## src/rtl/uart_rx_frame_receiver.sv

```systemverilog
// rtl/uart_rx_frame_receiver.sv - UART receive engine: oversampled start detect, 3-sample majority, LSB-first deserializer, parity/stop check.
// Optional RX_INPUT_SYNC_EN: 2-flop synchronizer on RX_IN (reset to 1) ahead of all logic.
module uart_rx_frame_receiver #(
    parameter int DATA_WIDTH = 8,
    parameter int PRESC_W    = 6
) (
    input  logic                  CLK,
    input  logic                  RST,
    input  logic                  RX_IN,
    input  logic [PRESC_W-1:0]    PRESCALE,
    input  logic                  PAR_EN,
    input  logic                  PAR_TYP,
    output logic [DATA_WIDTH-1:0] P_DATA,
    output logic                  DATA_VALID,
    output logic                  PAR_ERR,
    output logic                  STP_ERR
);

    localparam int BIT_W = (DATA_WIDTH > 1) ? $clog2(DATA_WIDTH) : 1;
    localparam logic [BIT_W-1:0] LAST_BIT = BIT_W'(DATA_WIDTH - 1);

    typedef enum logic [2:0] {
        IDLE,
        START,
        DATA,
        PARITY,
        STOP
    } state_t;

    state_t state, next_state;

    logic                  rx;
    logic [PRESC_W-1:0]    presc_legal;
    logic [PRESC_W-1:0]    presc_q;
    logic [PRESC_W-1:0]    half;
    logic [PRESC_W-1:0]    edge_cnt;
    logic [BIT_W-1:0]      bit_cnt;
    logic                  par_en_q;
    logic                  par_typ_q;
    logic [2:0]            samples;
    logic [DATA_WIDTH-1:0] shift_reg;
    logic                  bit_end;
    logic                  sample_act;
    logic                  maj;
    logic                  exp_par;
    logic                  start_glitch;

`ifdef RX_INPUT_SYNC_EN
    logic [1:0] rx_sync;

    always_ff @(posedge CLK or negedge RST) begin
        if (!RST) begin
            rx_sync <= 2'b11;
        end else begin
            rx_sync <= {rx_sync[0], RX_IN};
        end
    end

    assign rx = rx_sync[1];
`else
    assign rx = RX_IN;
`endif

    // Anything other than 16 or 32 falls back to 8x oversampling.
    always_comb begin
        presc_legal = PRESC_W'(8);
        if (PRESCALE == PRESC_W'(16) || PRESCALE == PRESC_W'(32)) begin
            presc_legal = PRESCALE;
        end
    end

    assign half         = presc_q >> 1;
    assign bit_end      = (edge_cnt == presc_q - PRESC_W'(1));
    assign sample_act   = (edge_cnt == half + PRESC_W'(1));
    assign maj          = (samples[0] & samples[1]) | (samples[0] & samples[2]) |
                          (samples[1] & samples[2]);
    assign exp_par      = par_typ_q ? ~^shift_reg : ^shift_reg;
    assign start_glitch = (state == START) && sample_act && maj;

    always_ff @(posedge CLK or negedge RST) begin
        if (!RST) begin
            state <= IDLE;
        end else begin
            state <= next_state;
        end
    end

    always_comb begin
        next_state = state;
        case (state)
            IDLE: begin
                if (!rx) next_state = START;
            end
            START: begin
                if (start_glitch)  next_state = IDLE;
                else if (bit_end)  next_state = DATA;
            end
            DATA: begin
                if (bit_end && bit_cnt == LAST_BIT) next_state = par_en_q ? PARITY : STOP;
            end
            PARITY: begin
                if (bit_end) next_state = STOP;
            end
            STOP: begin
                if (bit_end) next_state = IDLE;
            end
            default: next_state = IDLE;
        endcase
    end

    always_ff @(posedge CLK or negedge RST) begin
        if (!RST) begin
            presc_q    <= PRESC_W'(8);
            par_en_q   <= 1'b0;
            par_typ_q  <= 1'b0;
            edge_cnt   <= '0;
            bit_cnt    <= '0;
            samples    <= 3'b111;
            shift_reg  <= '0;
            P_DATA     <= '0;
            DATA_VALID <= 1'b0;
            PAR_ERR    <= 1'b0;
            STP_ERR    <= 1'b0;
        end else begin
            DATA_VALID <= 1'b0;
            if (state == IDLE) begin
                edge_cnt <= '0;
                bit_cnt  <= '0;
                if (!rx) begin
                    presc_q   <= presc_legal;
                    par_en_q  <= PAR_EN;
                    par_typ_q <= PAR_TYP;
                    PAR_ERR   <= 1'b0;
                    STP_ERR   <= 1'b0;
                end
            end else begin
                edge_cnt <= bit_end ? '0 : edge_cnt + PRESC_W'(1);
                if (edge_cnt == half - PRESC_W'(2)) samples[0] <= rx;
                if (edge_cnt == half - PRESC_W'(1)) samples[1] <= rx;
                if (edge_cnt == half)               samples[2] <= rx;

                if (state == DATA && bit_end) begin
                    bit_cnt <= (bit_cnt == LAST_BIT) ? '0 : bit_cnt + BIT_W'(1);
                end

                // Majority decision lands two cycles after the middle sample.
                if (sample_act) begin
                    case (state)
                        DATA:    shift_reg <= {maj, shift_reg[DATA_WIDTH-1:1]};
                        PARITY:  if (maj != exp_par) PAR_ERR <= 1'b1;
                        STOP:    if (!maj) STP_ERR <= 1'b1;
                        default: ;
                    endcase
                end

                if (state == STOP && bit_end && !PAR_ERR && !STP_ERR) begin
                    P_DATA     <= shift_reg;
                    DATA_VALID <= 1'b1;
                end
            end
        end
    end

endmodule

```

## config.mk

```make
export PLATFORM = asap7
export DESIGN_NAME = uart_rx_frame_receiver
export DESIGN_NICKNAME = d
export VERILOG_FILES = /design/src/rtl/uart_rx_frame_receiver.sv
export SDC_FILE = /design/constraint.sdc
export NUM_CORES = 1
export LEC_CHECK = 0
export ABC_AREA = 0
export BUFFER_PORTS_ARGS = -buffer_cell BUFx4_ASAP7_75t_R
export CORE_UTILIZATION = 45
export CORNER = TC
export DETAILED_ROUTE_END_ITERATION = 8
export SETUP_SLACK_MARGIN = 40.0
export SKIP_CTS_REPAIR_TIMING = 1
export SYNTH_ARGS = -nofsm -noshare
export SYNTH_HDL_FRONTEND = slang
export SYNTH_SLANG_ARGS = --single-unit
```

## constraint.sdc

```tcl
# times in ps, capacitances in fF
create_clock -name CLK -period 330 [get_ports CLK]
set_input_delay 16.5 -clock CLK [delete_from_list [all_inputs] [get_ports CLK]]
set_output_delay 16.5 -clock CLK [all_outputs]
set_load 10 [all_outputs]
```

==> reports/results.ini, run 1 <==
[timing]
min_period_ps=305
rsz0062_at_grt=yes
slew_viol_final=0
report.final.hold_viol_count=0
finClkSkew_ps=5.78
fmax_mhz=3280
setup_viol=0
fin_hold_ws_ps=2.82
fin_setup_tns_ps=0
period_share_pct=92.5
fin_ws_ps=24.7
worst_pin_slew_ps=163
maxSlewHeadroom_pct=49.0

[routing]
route.m3.wl_um=249
first_iter_violations=38
firstDrtPassIters=3
routed.top_layer=M5
ant_nets=0
drcViolationCount=0
postRouteWirelength_um=548
wl_per_cell_um=1.47
vias=2220
wl_m2_um=240
m4_length_um=42
avgViaCountPerCell=5.94

[floorplan]
core_area_um2=71.0
pin_count=22
die-width_um=10.5
rows=31
die_area_um2=111
start_util_pct=46.2
die_y_um=10.5

[synth]
netlist_instances=219
synth_top_area_share_pct=45.1
synth.distinct_cells=29
yosysWarnings=1
synth_area_um2=32.8
synth_area_leaders=DFFASRHQNx1 45%, XNOR2x2 5.9%, AND3x1 5.1%
yosysSeqAreaShare_pct=45.1
yosys_register_bits=39
synth_top_cell_by_area=DFFASRHQNx1
synthArstFlopShare_pct=100
synth_flop_cell=DFFASRHQNx1
avgSynthCellArea_um2=0.150

[hold_path]
min_path_type=in2reg
min_from=PRESCALE[4]

[cts]
cts.sinks=39
h-tree-depth=2
cts_made_buffers=5
insertion_delay_ps=55
cts_buffer_depth=2
path_clk_slew_ps=36
cts_tree=done
ctsRootBufferMaster=BUFx2

[outcome]
status=finished clean

[setup_path]
crit_path_start_kind=flop
ff2ff_path_depth=7
arrival_ps=342
rr_startpoint=presc_q[3]
crit_path_end_kind=flop
crit_path_start=presc_q[3]
r2r_slack_ps=25
worst-path-max-fanout=4
critPathKind=reg2reg
cp-endpoint=state[1]
worstReg2RegEnd=state[1]
crit_required_ps=367

[power_and_ir_drop]
ir_worst_vdd_mv=3.50
powerDensity_nw_per_um2=13200
p_leak_nw=32.1

[place]
numPortBuffers=21
place_hpwl_um=392
place.gp.congestion=0.532
pre_cts_ws_ps=12.9

[grt]
grt_max_degree=40
gr-total-overflow=0
first_global_vias=2017
grtUsageTotal_pct=6.34
grt_pass1_wl_um=915

[layout]
drive_gt1_share_pct=35.3
nets=322
areaGrowthSynthToFinish_pct=25.4
diodes=0
fillers=377

[job]
max_cap_viol_count=0

-- worst min path at each step --
stage	end	slack, ps	cells after the start
floorplan	presc_q[3]	-10	0
global placement	edge_cnt[0]	40	1
detailed placement	edge_cnt[0]	40	1
CTS	shift_reg[7]	-25	1
global route	presc_q[5]	0.8	4
finish	presc_q[5]	3	4
-- worst max-delay path: stages (launching register included) --
cell and delay (ps):
DFFASRHQNx1 80, BUFx3 30, XOR2x2 26, OR4x1 42
OR3x1 34, AO221x1 29, OA211x2 36, NOR2x1 11
-- per-stage QoR --
stage / utilization [%] / std cells / power (mW) / cell area (um^2)
after detailed placement: 54.2 / 342 / 0.466 / 38.5
after global routing: 57.9 / 374 / 0.564 / 41.1
after global placement: 54.2 / 342 / 0.466 / 38.5
final: 57.9 / 374 / 0.541 / 41.1
after CTS: 55.0 / 350 / 0.532 / 39.0
after floorplan: - / 257 / 0.434 / 34.5
-- synthesized netlist by cell type, types with 3 or more instances --
library cell  count
AND2x2            6
AND3x1           19
AND4x1            4
AO21x1            7
AOI21x1           8
BUFx2             4
BUFx6f            3
DFFASRHQNx1      39
INVx1            23
NAND2x1          19
NOR2x1            9
OA211x2           3
OA21x2           11
OAI21x1           6
OR3x1            14
OR4x1             8
XNOR2x1           4
XNOR2x2          12
XOR2x2            7
-- cells in the final DEF (no fill, tap or decap), drive strengths merged --
cell type and instances:
NOR2 9, AND3 19, OAI21 6, NAND2 19, AND2 6, AOI21 8, MAJ 1, XOR2 7
OA21 11, OR4 8, OA211 3, XNOR2 16, AO221 1, TIEHI 39, BUF 62, OR3 14
OA31 1, OAI22 1, OR2 2, AO32 2, AND4 4, NOR3 2, INV 25, DFFASRHQN 39
AO21 7
-- cells by family (layout without fill, tap and decap cells) --
| kind of cell | count (synthesis) | in the layout | share of synthesized area [%] |
|---|---|---|---|
| other | 1 | 39 | 0.133 |
| DFF | 39 | 39 | 45.1 |
| adders and majority gates | 1 | 1 | 0.400 |
| buffers and inverters | 32 | 87 | 5.82 |
| AOI/OAI and AO/OA | 40 | 40 | 13.6 |
| and+or+nand+nor | 83 | 83 | 23.5 |
| xor gates and xnor gates | 23 | 23 | 11.4 |
-- where the power goes --
group | switching, mW | internal (mW)
sequential | 0.0460 | 0.159
combinational | 0.102 | 0.166
clock | 0.0466 | 0.0209
-- per-layer routing --
metal | global-route usage, % | vias up
M2 | 15.6 | 1246
M6 | 0 | 0
M5 | 1.82 | 0
M3 | 11.5 | 89
M7 | 0 | -
M4 | 2.30 | 13
M1 | - | 872
-- cell type report --
class	count	area [um^2]	area share, %
clock buffers	6	0.437	1.06
clock inverters	2	0.146	0.355
inverters	23	1.01	2.45
multi-input cells	147	16.1	39.1
flip-flops and latches	39	14.8	36.0
well taps	62	1.81	4.40
tie cells	39	1.71	4.15
repair buffers	56	5.15	12.5
Note: power is estimated with default switching activity, not from simulation.
==> run 2, diff against run 1 <==
--- a/config.mk
+++ b/config.mk
@@ -10,6 +10,7 @@
 export CORE_UTILIZATION = 45
 export CORNER = TC
 export DETAILED_ROUTE_END_ITERATION = 8
+export PLACE_DENSITY_LB_ADDON = 0.25
 export SETUP_SLACK_MARGIN = 40.0
 export SKIP_CTS_REPAIR_TIMING = 1
 export SYNTH_ARGS = -nofsm -noshare
==> run 2 against run 1 <==
Effect of this change:
- core utilization up 0.14 points
- combinational power is essentially flat
- critical path depth unchanged
- first-iteration DRC count grew 7.9%
- largest power group unchanged
- sequential share of layout area shrank 0.089 points
- count of clock-buffer cells in the layout is the same
- total power rose by 1.8%
- critical path type unchanged
- clock power rose by 17%
- cell count down 0.80%
- largest cell class unchanged
==> reports/results.ini, run 2 (synthesis results as in run 1) <==
[place]
pre_cts_ws_ps=14.0  ; +1.09 ps
place_hpwl_um=397  ; +1.3%
numPortBuffers=21  ; unchanged
place.gp.congestion=0.532  ; about the same

[layout]
mostFrequentLayoutCells=39 x DFFASRHQNx1, 39 x TIEHIx1, 23 x INVx1
areaGrowthSynthToFinish_pct=25.7
diodes=0  ; unchanged
fillers=393  ; +4.2%
nets=319  ; -0.93%
seq_area_um2=14.8  ; unchanged
drive_gt1_share_pct=34.6  ; -0.63 points
multi_input_area_um2=16.6  ; +3.2%

[power_and_ir_drop]
p_switching_mw=0.200  ; +3.0%
ir_worst_vdd_mv=4.52  ; +29%
comb_power_share_pct=48.2  ; -1.4 points
p_int_mw=0.350  ; +1.1%
p_seq_share_pct=37.5  ; -0.4 points
p_leak_nw=31.1  ; -3.1%
powerDensity_nw_per_um2=13400  ; +1.6%
clkPwrFrac_pct=14.3  ; +1.8 points
switching_share_pct=36.4  ; +0.42 points

[cts]
ctsRootBufferMaster=BUFx2
cts.sinks=39  ; unchanged
cts_made_buffers=5  ; unchanged
insertion_delay_ps=55  ; about the same
h-tree-depth=2  ; unchanged
cts_tree=done
cts_buffer_depth=2  ; unchanged
path_clk_slew_ps=38  ; +3 ps

[routing]
firstDrtPassIters=4  ; +1
wl_m2_um=243  ; +1.3%
drcViolationCount=0  ; unchanged
ant_nets=0  ; unchanged
first_iter_violations=41  ; +7.9%
vias=2304  ; +3.8%
avgViaCountPerCell=6.21  ; +4.6%
wl_per_cell_um=1.58  ; +8.2%
route.m3.wl_um=284  ; +14%
postRouteWirelength_um=588  ; +7.3%
m4_length_um=43  ; +2.4%

[timing]
slew_viol_final=0  ; unchanged
fin_ws_ps=22.7  ; -2.02 ps
min_period_ps=307  ; +2.02 ps
worst_pin_slew_ps=157  ; -6.53 ps
rsz0062_at_grt=yes
report.final.hold_viol_count=0  ; unchanged
fin_setup_tns_ps=0  ; unchanged
period_share_pct=93.1  ; +0.61 points
fmax_mhz=3250  ; -0.66%
setup_viol=0  ; unchanged
maxSlewHeadroom_pct=51.1  ; +2.0 points
finClkSkew_ps=6.39  ; +0.605 ps

[setup_path]
arrival_ps=347  ; +4 ps
cp_top_family=simple AND/OR/NAND/NOR gates
crit_path_start_kind=flop
critPathKind=reg2reg
crit_path_end_kind=flop
path_buf_inv=1  ; unchanged
crit_slowest_cell=DFFASRHQNx1
cp_cell_sequence=BUFx3, XNOR2x1, XNOR2x1, OR4x1, OR4x1, XOR2x2, AND2x2
crit_required_ps=369  ; +2 ps
worst-path-max-fanout=4  ; unchanged
slowest_delay_ps=72  ; -8 ps

[floorplan]
die-width_um=10.5  ; unchanged
die_area_um2=111  ; unchanged
start_util_pct=46.2  ; unchanged
core_area_um2=71.0  ; unchanged
pin_count=22  ; unchanged
rows=31  ; unchanged
die_y_um=10.5  ; unchanged

[hold_path]
min_path_type=in2reg

[grt]
gr-total-overflow=0  ; unchanged
first_global_vias=1949  ; -3.4%
grt_max_degree=40  ; unchanged
grt_pass1_wl_um=902  ; -1.4%
grtUsageTotal_pct=6.24  ; -0.10 points

[outcome]
status=finished clean

[job]
max_cap_viol_count=0  ; unchanged

==> run 2: cell types whose count changed in the layout (fill, tap and decap cells not counted), sizes merged <==
cell | before | now
BUF | 62 | 57
NOR3 | 2 | 4
==> run 2: path summary, 6_finish.rpt <==
kind                         startpoint           end  slack (ps)  cells past startpoint
hold reg to reg            shift_reg[0]  shift_reg[0]          65                      1
setup / recovery             presc_q[3]    bit_cnt[2]          23                      7
max in group asynchronous           RST   edge_cnt[0]         211                      6
setup reg to reg             presc_q[3]    bit_cnt[2]          23                      7
hold / removal              PRESCALE[3]    presc_q[5]           5                      4
min in group asynchronous           RST    samples[0]          20                      5
==> run 2: per-layer routing <==
layer  global-route usage [%]  vias up  share of wire (%)
M2                       15.1     1300                 41
M4                       1.64       16                7.3
M5                       2.17        0                2.7
M3                       11.8      115                 48
M6                          0        0                  0
M1                          -      873                  -
M7                          0        -                  0
==> run 2: final cells by class <==
| type | count | area share (%) |
|---|---|---|
| multi-input combinational | 149 | 40.3 |
| sequential | 39 | 35.9 |
| timing repair buffer | 51 | 11.1 |
| clock inverter | 2 | 0.460 |
| clock buffer | 6 | 1.31 |
| tie | 39 | 4.14 |
| inverter | 23 | 2.44 |
| tap | 62 | 4.39 |
==> run 2: metrics by stage <==
step | power, mW | util (%) | std cells | hold slack [ps] | area, um^2
CTS | 0.542 | 55.0 | 348 | -29.3 | 39.0
finish | 0.551 | 58.1 | 371 | 4.53 | 41.2
global route | 0.571 | 58.1 | 371 | 3.33 | 41.2
detailed placement | 0.466 | 54.0 | 340 | 39.3 | 38.3
global placement | 0.464 | 54.0 | 340 | 39.1 | 38.3
floorplan | 0.434 | - | 257 | -10.2 | 34.5
==> run 2: worst reg2reg max path: stages (launching register included) <==
cell and delay [ps]:
DFFASRHQNx1 72, BUFx3 27, XNOR2x1 23, XNOR2x1 23
OR4x1 48, OR4x1 45, XOR2x2 36, AND2x2 19
==> run 2: power by group through the flow <==
stage	Combinational, mW	Clock, mW	Sequential, mW
2_1_floorplan	0.227	0	0.207
6_report	0.265	0.0787	0.207
3_3_place_gp	0.252	0	0.211
5_1_grt	0.278	0.0845	0.209
4_1_cts	0.254	0.0802	0.207
3_5_place_dp	0.254	0	0.211
